$ cat src/rtl/uart_tx_if.sv
// Transmit-side bundle for the fixed-message UART: enable in, line and status out.
// Clock and reset stay outside as plain ports on the transmitter.
interface uart_tx_if;
    logic i_Tx_DV;
    logic clk2mhz;
    logic o_Tx_Active;
    logic o_Tx_Serial;
    logic o_Tx_Done;

    modport master (
        output i_Tx_DV,
        input  clk2mhz,
        input  o_Tx_Active,
        input  o_Tx_Serial,
        input  o_Tx_Done
    );

    modport slave (
        input  i_Tx_DV,
        output clk2mhz,
        output o_Tx_Active,
        output o_Tx_Serial,
        output o_Tx_Done
    );
endinterface

$ cat src/rtl/uart_tx.sv
// Fixed-message 8N1 UART transmitter: loops "Hello!\r\n" while enabled, with all
// bit timing derived from a divided 2 MHz tick that is also exported as clk2mhz.
module uart_tx #(
    parameter int unsigned CLKS_PER_BIT = 17,
    parameter int unsigned CLK_DIV      = 25,
    parameter int unsigned MSG_LEN      = 8
) (
    input  logic     i_Clock,
    input  logic     i_Rst_n,
    uart_tx_if.slave tx
);

    localparam int unsigned TickW = (CLK_DIV > 1) ? $clog2(CLK_DIV) : 1;
    localparam int unsigned CntW  = (CLKS_PER_BIT > 1) ? $clog2(CLKS_PER_BIT) : 1;
    localparam int unsigned IdxW  = (MSG_LEN > 1) ? $clog2(MSG_LEN) : 1;

    typedef enum logic [1:0] {StIdle, StStart, StData, StStop} state_e;

    logic [TickW-1:0] tick_cnt_q, tick_cnt_d;
    logic             clk2mhz_q;
    logic             tick;

    state_e           state_q;
    logic [CntW-1:0]  clk_cnt_q;
    logic [2:0]       bit_idx_q;
    logic [IdxW-1:0]  msg_idx_q;
    logic [7:0]       shift_q;
    logic             serial_q;
    logic             active_q;
    logic             done_q;
    logic             bit_last;

    function automatic logic [7:0] msg_rom(input logic [IdxW-1:0] idx);
        logic [7:0] b;
        unique case (32'(idx))
            0:       b = 8'h48;
            1:       b = 8'h65;
            2:       b = 8'h6C;
            3:       b = 8'h6C;
            4:       b = 8'h6F;
            5:       b = 8'h21;
            6:       b = 8'h0D;
            7:       b = 8'h0A;
            default: b = 8'h00;
        endcase
        return b;
    endfunction

    assign tick     = (tick_cnt_q == TickW'(CLK_DIV - 1));
    assign bit_last = (clk_cnt_q == CntW'(CLKS_PER_BIT - 1));

    always_comb begin
        tick_cnt_d = tick ? '0 : tick_cnt_q + TickW'(1);
    end

    // clk2mhz is derived from the next count so it lines up with tick_cnt itself.
    always_ff @(posedge i_Clock or negedge i_Rst_n) begin
        if (!i_Rst_n) begin
            tick_cnt_q <= '0;
            clk2mhz_q  <= 1'b0;
        end else begin
            tick_cnt_q <= tick_cnt_d;
            clk2mhz_q  <= (32'(tick_cnt_d) >= (CLK_DIV / 2));
        end
    end

    always_ff @(posedge i_Clock or negedge i_Rst_n) begin
        if (!i_Rst_n) begin
            state_q   <= StIdle;
            clk_cnt_q <= '0;
            bit_idx_q <= '0;
            msg_idx_q <= '0;
            shift_q   <= '0;
            serial_q  <= 1'b1;
            active_q  <= 1'b0;
            done_q    <= 1'b0;
        end else begin
            done_q <= 1'b0;
            if (tick) begin
                unique case (state_q)
                    StIdle: begin
                        serial_q <= 1'b1;
                        active_q <= 1'b0;
                        if (tx.i_Tx_DV) begin
                            shift_q   <= msg_rom(msg_idx_q);
                            clk_cnt_q <= '0;
                            bit_idx_q <= '0;
                            serial_q  <= 1'b0;
                            active_q  <= 1'b1;
                            state_q   <= StStart;
                        end
                    end
                    StStart: begin
                        if (bit_last) begin
                            clk_cnt_q <= '0;
                            serial_q  <= shift_q[0];
                            state_q   <= StData;
                        end else begin
                            clk_cnt_q <= clk_cnt_q + CntW'(1);
                        end
                    end
                    StData: begin
                        if (bit_last) begin
                            clk_cnt_q <= '0;
                            if (bit_idx_q != 3'd7) begin
                                bit_idx_q <= bit_idx_q + 3'd1;
                                serial_q  <= shift_q[3'(bit_idx_q + 3'd1)];
                            end else begin
                                serial_q <= 1'b1;
                                state_q  <= StStop;
                            end
                        end else begin
                            clk_cnt_q <= clk_cnt_q + CntW'(1);
                        end
                    end
                    StStop: begin
                        if (bit_last) begin
                            clk_cnt_q <= '0;
                            done_q    <= 1'b1;
                            active_q  <= 1'b0;
                            msg_idx_q <= (msg_idx_q == IdxW'(MSG_LEN - 1)) ? '0
                                                                           : msg_idx_q + IdxW'(1);
                            state_q   <= StIdle;
                        end else begin
                            clk_cnt_q <= clk_cnt_q + CntW'(1);
                        end
                    end
                    default: state_q <= StIdle;
                endcase
            end
        end
    end

    assign tx.clk2mhz     = clk2mhz_q;
    assign tx.o_Tx_Serial = serial_q;
    assign tx.o_Tx_Active = active_q;
    assign tx.o_Tx_Done   = done_q;

endmodule

$ cat src/flat_wrapper.sv
// flat-port wrapper written by rule: the top's interface ports become plain ports
module uart_tx_flat 
#(
    parameter int unsigned CLKS_PER_BIT = 17,
    parameter int unsigned CLK_DIV      = 25,
    parameter int unsigned MSG_LEN      = 8
)
  (i_Clock, i_Rst_n, tx_i_Tx_DV, tx_clk2mhz, tx_o_Tx_Active, tx_o_Tx_Serial, tx_o_Tx_Done);
  uart_tx_if tx_i ();
  input  logic i_Clock;
  input  logic i_Rst_n;
  input wire logic [$bits(tx_i.i_Tx_DV)-1:0] tx_i_Tx_DV;
  output wire logic [$bits(tx_i.clk2mhz)-1:0] tx_clk2mhz;
  output wire logic [$bits(tx_i.o_Tx_Active)-1:0] tx_o_Tx_Active;
  output wire logic [$bits(tx_i.o_Tx_Serial)-1:0] tx_o_Tx_Serial;
  output wire logic [$bits(tx_i.o_Tx_Done)-1:0] tx_o_Tx_Done;
  assign tx_i.i_Tx_DV = tx_i_Tx_DV;
  assign tx_clk2mhz = tx_i.clk2mhz;
  assign tx_o_Tx_Active = tx_i.o_Tx_Active;
  assign tx_o_Tx_Serial = tx_i.o_Tx_Serial;
  assign tx_o_Tx_Done = tx_i.o_Tx_Done;
  uart_tx #(.CLKS_PER_BIT(CLKS_PER_BIT), .CLK_DIV(CLK_DIV), .MSG_LEN(MSG_LEN)) u_core (.i_Clock(i_Clock), .i_Rst_n(i_Rst_n), .tx(tx_i));
endmodule
$ cat config.mk
export PLATFORM = ihp-sg13g2
export DESIGN_NAME = uart_tx_flat
export DESIGN_NICKNAME = d
export VERILOG_FILES = /design/src/rtl/uart_tx_if.sv /design/src/rtl/uart_tx.sv /design/src/flat_wrapper.sv
export SDC_FILE = /design/constraint.sdc
export NUM_CORES = 1
export LEC_CHECK = 0
export BUFFER_PORTS_ARGS = -buffer_cell sg13g2_buf_2
export CAP_MARGIN = 20
export CORE_MARGIN = 24
export CORE_UTILIZATION = 60
export DETAILED_ROUTE_END_ITERATION = 8
export PLACE_DENSITY = 0.88
export SLEW_MARGIN = 20
export SYNTH_ARGS = -nofsm -noshare
export SYNTH_HDL_FRONTEND = slang
export SYNTH_SLANG_ARGS = --single-unit
$ cat constraint.sdc
create_clock -name i_Clock -period 1.8 [get_ports i_Clock]
set_input_delay 0.09 -clock i_Clock [delete_from_list [all_inputs] [get_ports i_Clock]]
set_output_delay 0.09 -clock i_Clock [all_outputs]
set_load 0.05 [all_outputs]
==> results of run 1 <==
## layout make-up
class | count | area (sq um) | share of cell area [%]
timing repair buffer | 15 | 120 | 4.37
clock buffer | 5 | 45.4 | 1.66
inverter | 6 | 32.7 | 1.19
sequential | 28 | 1370 | 50.1
multi-input combinational | 114 | 1170 | 42.7
## kinds of logic (layout without fill, tap and decap cells)
logic type	after synthesis	after routing	synth area share, %
AND/OR/NAND/NOR	66	66	22.7
AO/OA/AOI/OAI	36	36	13.5
flip-flops	28	28	51.0
buffers and inverters	14	26	5.47
XOR/XNOR	6	6	3.24
multiplexers	6	6	4.05
## final timing paths
path	startpoint	end	slack (ns)	cells past startpoint
worst max-delay path	u_core.state_q[1]	u_core.bit_idx_q[1]	0.42	6
worst min-delay path	i_Rst_n	u_core.shift_q[0]	0.12	1
worst max register to register	u_core.state_q[1]	u_core.bit_idx_q[1]	0.42	6
worst min register to register	u_core.shift_q[1]	u_core.shift_q[1]	0.30	2
max in group asynchronous	i_Rst_n	u_core.clk_cnt_q[2]	1.38	2
min in group i_Clock	tx_i_Tx_DV	u_core.tx.o_Tx_Active	0.18	3
## cells in the final DEF (no fill, tap or decap)
cell type / instances
nor3_1: 10
nand3_1: 10
buf_1: 9
or2_2: 1
or3_1: 1
mux2_1: 6
xor2_1: 2
xnor2_1: 4
dfrbpq_1: 28
and4_1: 2
a21oi_1: 14
nand3b_1: 2
nand2b_1: 7
or2_1: 2
nor2b_1: 4
nand4_1: 4
or4_1: 1
a21o_1: 6
nor3_2: 1
and2_1: 1
buf_2: 11
nor2_2: 1
o21ai_1: 12
nor2_1: 3
a221oi_1: 2
inv_1: 6
a22oi_1: 2
nand2_1: 16
## critical path, cell delays in order (launching register included)
cell and delay [ns]:
dfrbpq_1 0.24, buf_1 0.16, nand3b_1 0.17, o21ai_1 0.15
nand4_1 0.26, mux2_1 0.19, a21o_1 0.11
## power by group through the flow
stage / logic, uW / clock network [uW] / registers [uW]
5_1_grt: 41.2 / 203 / 821
2_1_floorplan: 22.3 / 0 / 838
4_1_cts: 36.8 / 180 / 823
6_report: 36.8 / 174 / 824
3_3_place_gp: 35.7 / 0 / 839
3_5_place_dp: 36.6 / 0 / 840
## state kept, by name, summed over array words and instances, names as in the netlist, 2 cells and up
register / count
u_core.state_q: 2
u_core.tick_cnt_q: 5
u_core.shift_q: 6
u_core.msg_idx_q: 3
u_core.bit_idx_q: 3
u_core.clk_cnt_q: 5
## metrics by stage
step | cells | power [uW] | area [sq um] | util [%]
6_report | 168 | 1030 | 2740 | 63.9
3_5_place_dp | 163 | 876 | 2690 | 62.8
3_3_place_gp | 163 | 875 | 2690 | 62.8
2_1_floorplan | 156 | 861 | 2690 | -
5_1_grt | 168 | 1070 | 2740 | 63.9
4_1_cts | 168 | 1040 | 2740 | 63.9
## per-layer routing
metal   vias up  track usage (%)
Metal2      531             13.1
Metal5        -                0
Metal3       24             6.19
Metal4        2                0
Metal1      595                -
==> flow_metrics.tcl, run 1 <==
set metrics [dict create \
    core-area_sq_um 4290 \
    die_area_sq_um 13200 \
    num_antenna_cells 0 \
    wl_metal4_microns 107 \
    finalHoldViolations 0 \
    syn_inst 156 \
    peakVddDrop_uv 2530 \
    preCtsSetupSlack_ns 0.461 \
    portBuffers 6 \
    vias 1152 \
    gp_congestion 0.445 \
    leakage_uw 0.107 \
    drcViolationCount 0 \
    fin_skew_ns 0.00840 \
    clk_pin_slew_ns 0.08 \
    fmaxAchievable_ghz 0.722 \
    ys_seq_area_share_pct 51.0 \
    nFillCells 231 \
    drt-metal2-wl_microns 2220 \
    grt_pass1_vias 1109 \
    synth_nets 159 \
    antenna_left 0 \
    clk_latency_ns 0.20 \
    p_sw_uw 144 \
    fin_setup_tns_ns 0 \
    period_needed_ns 1.38 \
    die_h_microns 115 \
    synth_top_area_cell "dfrbpq_1" \
    pwr-share-clk_pct 16.8 \
    hold_slack_ns 0.122 \
    dr_wl_metal3_microns 1550 \
    outcome "finished, final reports clean" \
    setup_slack_ns 0.416 \
    power_frac_comb_pct 3.6 \
    critPathRequiredTime_ns 1.90 \
    finalWirelength_microns 3890 \
    htreeDepth 2 \
    cp-start-kind "flip-flop" \
    intPower_uw 890 \
    netlist_area_sq_um 2690 \
    grt_pass1_wl_microns 6650 \
    avgSynthCellArea_sq_um 17.2 \
    final_max_slew_viol_count 0 \
    seqPwrFrac_pct 79.6 \
    fin_nets 173 \
    routedWlPerCell_microns 23.2 \
    highest_layer "Metal5" \
    synth_flop_cell "dfrbpq_1" \
    ys_seq_elements 28 \
    period_share_pct 76.9 \
    yosysMostFrequentCell "dfrbpq_1" \
    ys_types 30 \
    cts_setup_buffers 0 \
    die_x_microns 115 \
    yosysWarnings 1 \
    crit_arrival_ns 1.49 \
    io_pins 7 \
    dr.first_iter.drc_count 69 \
    clkSinkCount 28 \
    dr.pass1.iters 5 \
    start_util_pct 62.7 \
    final-setup-viol-count 0 \
    p_per_area_nw_per_um2 378 \
    cp_max_fo 6 \
    drive_gt1_share_pct 8.33 \
    rsz0062_at_grt "false" \
    synthTopCellsByCount "dfrbpq_1, nand2_1, a21oi_1, o21ai_1" \
    netlist_top_cells_area "dfrbpq_1, a21oi_1, nand2_1, mux2_1, o21ai_1" \
    p_sw_share_pct 14.0 \
    antenna_found_initial 0 \
    hold_buffers 0 \
    drv_fanout 0 \
    track_usage_pct 4.60 \
    crit_type "reg -> reg" \
    post_cts_resized 0 \
    cts_tree "built" \
    cp-end-kind "flip-flop" \
    min_path_type "in -> async" \
    grt.overflow.total 0 \
    n_tap_cell 0 \
    worst_slew_pin_slew_ns 0.438 \
    maxCapViolCount 0 \
    cts_max_path_buffers 2 \
    grt_max_degree 9 \
    rows 17 \
    area_delta_synth_final_pct 1.89 \
    cts-root-buf "buf_2" \
    viasPerCell 6.86 \
    synth_top_area_share_pct 51.0 \
    numCtsBuffers 5 \
    dp_hpwl_microns 3020 \
    slew_headroom_pct 82.5 \
]
Power figures use the tool's default switching activity.
==> run 2: changes to the inputs <==
clock period = 1.3 ns   (was 1.8 ns; I/O delays follow)
==> run 2 against run 1 <==
Design area grew 2.4%. Register-to-register slack lost 0.32 ns. Power grew 39%. Setup slack lost 0.32 ns. Clock-buffer cell count is the same. Clock power grew 39%. First-iteration DRC count grew 45%. Clock skew shrank 0.0023 ns.
==> flow_metrics.tcl, run 2 (synthesis results as in run 1) <==
set metrics [dict create \
    cp-end-kind "flip-flop" \
    vias 1171 \
    rows 17 \
    p_per_area_nw_per_um2 512 \
    track_usage_pct 4.51 \
    grt_max_degree 9 \
    max_flop_register "u_core.shift_q" \
    hold_buffers 0 \
    area_delta_synth_final_pct 4.32 \
    wl_metal4_microns 272 \
    dpl-instance-area_sq_um 2730 \
    numCtsBuffers 5 \
    slew_headroom_pct 88.1 \
    cts_tree "built" \
    dr.pass1.iters 4 \
    gp_congestion 0.446 \
    crit_arrival_ns 1.30 \
    grt.overflow.total 0 \
    leakage_uw 0.107 \
    n_tap_cell 0 \
    fmaxAchievable_ghz 0.830 \
    setup_slack_ns 0.0957 \
    cp-start-kind "flip-flop" \
    htreeDepth 2 \
    die_area_sq_um 13200 \
    reg_top3 "u_core.shift_q (6), u_core.clk_cnt_q (5), u_core.tick_cnt_q (5)" \
    preCtsSetupSlack_ns 0.0799 \
    num_antenna_cells 0 \
    core-area_sq_um 4290 \
    peakVddDrop_uv 3220 \
    dr.first_iter.drc_count 100 \
    fin_skew_ns 0.00610 \
    cts_max_path_buffers 2 \
    min_path_type "in -> async" \
    dr_wl_metal3_microns 1490 \
    design_area_sq_um 2800 \
    clk_latency_ns 0.21 \
    rr_startpoint "u_core.clk_cnt_q[0]" \
    viasPerCell 6.65 \
    grt_pass1_vias 1112 \
    period_share_pct 92.6 \
    final-setup-viol-count 0 \
    clk_pin_slew_ns 0.07 \
    final_common_cell "dfrbpq_1" \
    total_power_uw 1440 \
    io_pins 7 \
    drive_gt1_share_pct 10.2 \
    portBuffers 6 \
    fin_setup_tns_ns 0 \
    drv_fanout 0 \
    setup.worst_path.start "u_core.clk_cnt_q[0]" \
    largest_reg_flops 6 \
    grt_pass1_wl_microns 6500 \
    place_inst 168 \
    antenna_found_initial 0 \
    critPathRequiredTime_ns 1.40 \
    finalHoldViolations 0 \
    maxCapViolCount 0 \
    antenna_left 0 \
    drt-metal2-wl_microns 2150 \
    routedWlPerCell_microns 22.2 \
    finalWirelength_microns 3910 \
    period_needed_ns 1.20 \
    drcViolationCount 0 \
    die_h_microns 115 \
    rsz0062_at_grt "false" \
    crit_type "reg -> reg" \
    final_max_slew_viol_count 0 \
    cts-root-buf "buf_2" \
    fin_nets 181 \
    dp_hpwl_microns 2950 \
    layout_common_cells "dfrbpq_1, nand2_1, buf_1, a21oi_1" \
    start_util_pct 62.7 \
    worst_slew_pin_slew_ns 0.298 \
    cp_max_fo 8 \
    clkSinkCount 28 \
    outcome "finished, final reports clean" \
    die_x_microns 115 \
    instances_no_fill 176 \
]
[run 2: power breakdown]
group	internal [uW]	switching [uW]	total (uW)
registers	1140	4.72	1140
clock network	77.4	163	241
logic	21.1	32.5	53.6
total	1230	200	1440
[run 2: final timing paths]
| path | endpoint | slack [ns] | cells past startpoint |
|---|---|---|---|
| hold reg to reg | u_core.shift_q[1] | 0.30 | 2 |
| setup / recovery | u_core.bit_idx_q[0] | 0.1 | 6 |
| min in group i_Clock | u_core.tx.o_Tx_Active | 0.15 | 3 |
| max in group asynchronous | u_core.shift_q[6] | 0.87 | 3 |
| hold / removal | u_core.clk_cnt_q[0] | 0.05 | 1 |
| setup reg to reg | u_core.bit_idx_q[0] | 0.1 | 6 |
[run 2: critical path: stages (launching register included)]
cell	delay [ns]
dfrbpq_1	0.24
or3_1	0.19
o21ai_1	0.13
nand4_1	0.21
buf_1	0.13
nor3_1	0.09
a21o_1	0.09
[run 2: final cells by class]
type	count	area [sq um]
clock buffer	5	45.4
fill	211	1480
inverter	6	32.7
multi-input combinational	114	1170
sequential	28	1380
timing repair buffer	23	180
[run 2: through the flow]
step | util [%] | hold WS [ns]
2_1_floorplan | - | 0.162
3_3_place_gp | 63.7 | 0.268
3_5_place_dp | 63.7 | 0.273
4_1_cts | 64.7 | 0.0467
5_1_grt | 65.4 | 0.0275
6_report | 65.4 | 0.0542
[run 2: repair_timing]
action / 4_1_cts / 5_1_grt
resized for setup: 0 / 3
hold endpoints to repair: 0 / 0
setup endpoints to repair: 0 / 9
setup buffers: 0 / 3
[run 2: per-layer routing]
layer,vias to the layer above,GRT usage (%),share of wire [%]
Metal3,50,6.16,38
Metal5,-,0,0
Metal1,613,-,-
Metal4,0,0.519,7.0
Metal2,508,12.2,55
==> run 3: changes to the inputs <==
CORE_UTILIZATION = 45   (was 60)
PLACE_DENSITY = 0.73   (was 0.88)
clock period = 1 ns   (was 1.3 ns; I/O delays follow)
==> run 3 against run 2 <==
The run now ends with setup timing unresolved. Power up 41%. First-iteration DRC count down 16%. Sequential cell count unchanged. Hold slack better by 0.019 ns. Utilization fell by 8.5 points. Clock-buffer cell count up 3. Final cell count rose by 17%. Critical path type unchanged. Largest power group unchanged.
==> flow_metrics.tcl, run 3 (synthesis results as in run 1) <==
set metrics [dict create \
    finalWirelength_microns 4230 \
    dpl-instance-area_sq_um 2900 \
    gp_congestion 0.460 \
    max_flop_register "u_core.shift_q" \
    num_antenna_cells 0 \
    track_usage_pct 3.93 \
    highest_layer "Metal4" \
    routedWlPerCell_microns 20.5 \
    min_path_type "in -> async" \
    fin_skew_ns 0.00356 \
    portBuffers 6 \
    cts_max_path_buffers 2 \
    fmaxAchievable_ghz 0.958 \
    core-area_sq_um 5520 \
    drv_fanout 0 \
    p_per_area_nw_per_um2 645 \
    die_area_sq_um 15700 \
    antenna_found_initial 0 \
    clk_latency_ns 0.20 \
    dr_wl_metal3_microns 1760 \
    area_delta_synth_final_pct 16.8 \
    final-setup-viol-count 11 \
    peakVddDrop_uv 5390 \
    slew_headroom_pct 90.5 \
    cp-start-kind "flip-flop" \
    viasPerCell 6.13 \
    cp-end-kind "flip-flop" \
    place_inst 191 \
    failed_checks "setup timing" \
    antenna_left 0 \
    start_util_pct 48.7 \
    cts-root-buf "buf_4" \
    seqPwrFrac_pct 73.7 \
    grt.overflow.total 0 \
    pwr-share-clk_pct 22.6 \
    reg_top3 "u_core.shift_q (6), u_core.clk_cnt_q (5), u_core.tick_cnt_q (5)" \
    dr.first_iter.drc_count 84 \
    wl_metal4_microns 79 \
    setup_slack_ns -0.0433 \
    total_power_uw 2020 \
    numCtsBuffers 5 \
    outcome "finished with violations" \
    grt_max_degree 9 \
    final_max_slew_viol_count 0 \
    drcViolationCount 0 \
    worst_slew_pin_slew_ns 0.239 \
    clkSinkCount 28 \
    intPower_uw 1740 \
    finalHoldViolations 0 \
    drt-metal2-wl_microns 2390 \
    cts_tree "built" \
    leakage_uw 0.162 \
    p_sw_uw 288 \
    hold_buffers 0 \
    vias 1262 \
    final_common_cell "buf_1" \
    critPathRequiredTime_ns 1.08 \
    period_share_pct 104 \
    grt_pass1_vias 1217 \
    io_pins 7 \
    drive_gt1_share_pct 16.5 \
    p_sw_share_pct 14.3 \
    design_area_sq_um 3140 \
    largest_reg_flops 6 \
    maxCapViolCount 0 \
    cp_max_fo 3 \
    crit_arrival_ns 1.12 \
    dp_hpwl_microns 3100 \
    rrSetupSlack_ns -0.04 \
    htreeDepth 2 \
    fin_nets 208 \
    die_h_microns 125 \
    clk_pin_slew_ns 0.05 \
    die_x_microns 125 \
    layout_common_cells "buf_1, dfrbpq_1, nand2_1, buf_2" \
    period_needed_ns 1.04 \
    rsz0062_at_grt "true" \
    instances_no_fill 206 \
    dr.pass1.iters 4 \
    crit_type "reg -> reg" \
    rows 19 \
    power_frac_comb_pct 3.7 \
    grt_pass1_wl_microns 7030 \
    n_tap_cell 0 \
]
run 3: changes by cell type in the layout (fill, tap and decap cells not counted):
cell,change
nand2b_2,+1
a21oi_1,-2
buf_2,+3
buf_8,+2
buf_1,+19
buf_4,+6
a21oi_2,+2
nor3_2,+3
and4_1,+1
and4_2,-1
nand2b_1,-1
nor3_1,-3
run 3: area by class of cell:
cell class / count / area, sq um
Inverter: 6 / 32.7
Clock buffer: 8 / 94.3
Sequential cell: 28 / 1380
Fill cell: 315 / 2380
Multi-Input combinational cell: 114 / 1210
Timing Repair Buffer: 50 / 430
run 3: worst max-delay path: stages (launching register included):
cell and delay, ns:
dfrbpq_1 0.18, or3_1 0.16, buf_2 0.09, or2_2 0.15
nor3_2 0.11, nand3_1 0.12, xnor2_1 0.11
run 3: metrics by stage:
step	worst slack, ns	setup TNS [ns]	hold WS [ns]	util [%]
floorplan	-0.0867	-0.175	0.147	-
global placement	-0.0326	-0.122	0.274	52.7
detailed placement	-0.0359	-0.196	0.283	52.7
CTS	-0.0223	-0.0841	0.0697	55.4
global route	-0.111	-1.24	0.0702	56.9
finish	-0.0433	-0.251	0.0727	56.9
run 3: layer usage:
metal	track usage, %	vias up
Metal4	0	0
Metal5	0	-
Metal2	10.4	571
Metal3	5.81	20
Metal1	-	671
run 3: power by group through the flow:
stage	logic [uW]	registers, uW	clock network (uW)
2_1_floorplan	40.6	1510	0
3_3_place_gp	71.1	1510	0
3_5_place_dp	73.1	1510	0
4_1_cts	74.8	1490	478
5_1_grt	84.5	1490	523
6_report	75.2	1490	458
run 3: path summary, 6_finish.rpt:
check                                       from                    end  depth (start not counted)
max                          u_core.clk_cnt_q[1]    u_core.msg_idx_q[2]                          6
min                                      i_Rst_n    u_core.clk_cnt_q[0]                          1
max reg2reg                  u_core.clk_cnt_q[1]    u_core.msg_idx_q[2]                          6
min reg2reg                u_core.tx.o_Tx_Serial  u_core.tx.o_Tx_Serial                          2
max in group asynchronous                i_Rst_n      u_core.shift_q[1]                          2
min in group i_Clock                  tx_i_Tx_DV  u_core.tx.o_Tx_Active                          3
run 3: repair_timing:
item | 4_1_cts | 5_1_grt
setup buffers | 4 | 4
pin swaps | 5 | 8
endpoints found under the setup margin | 13 | 21
gates resized for setup | 7 | 11
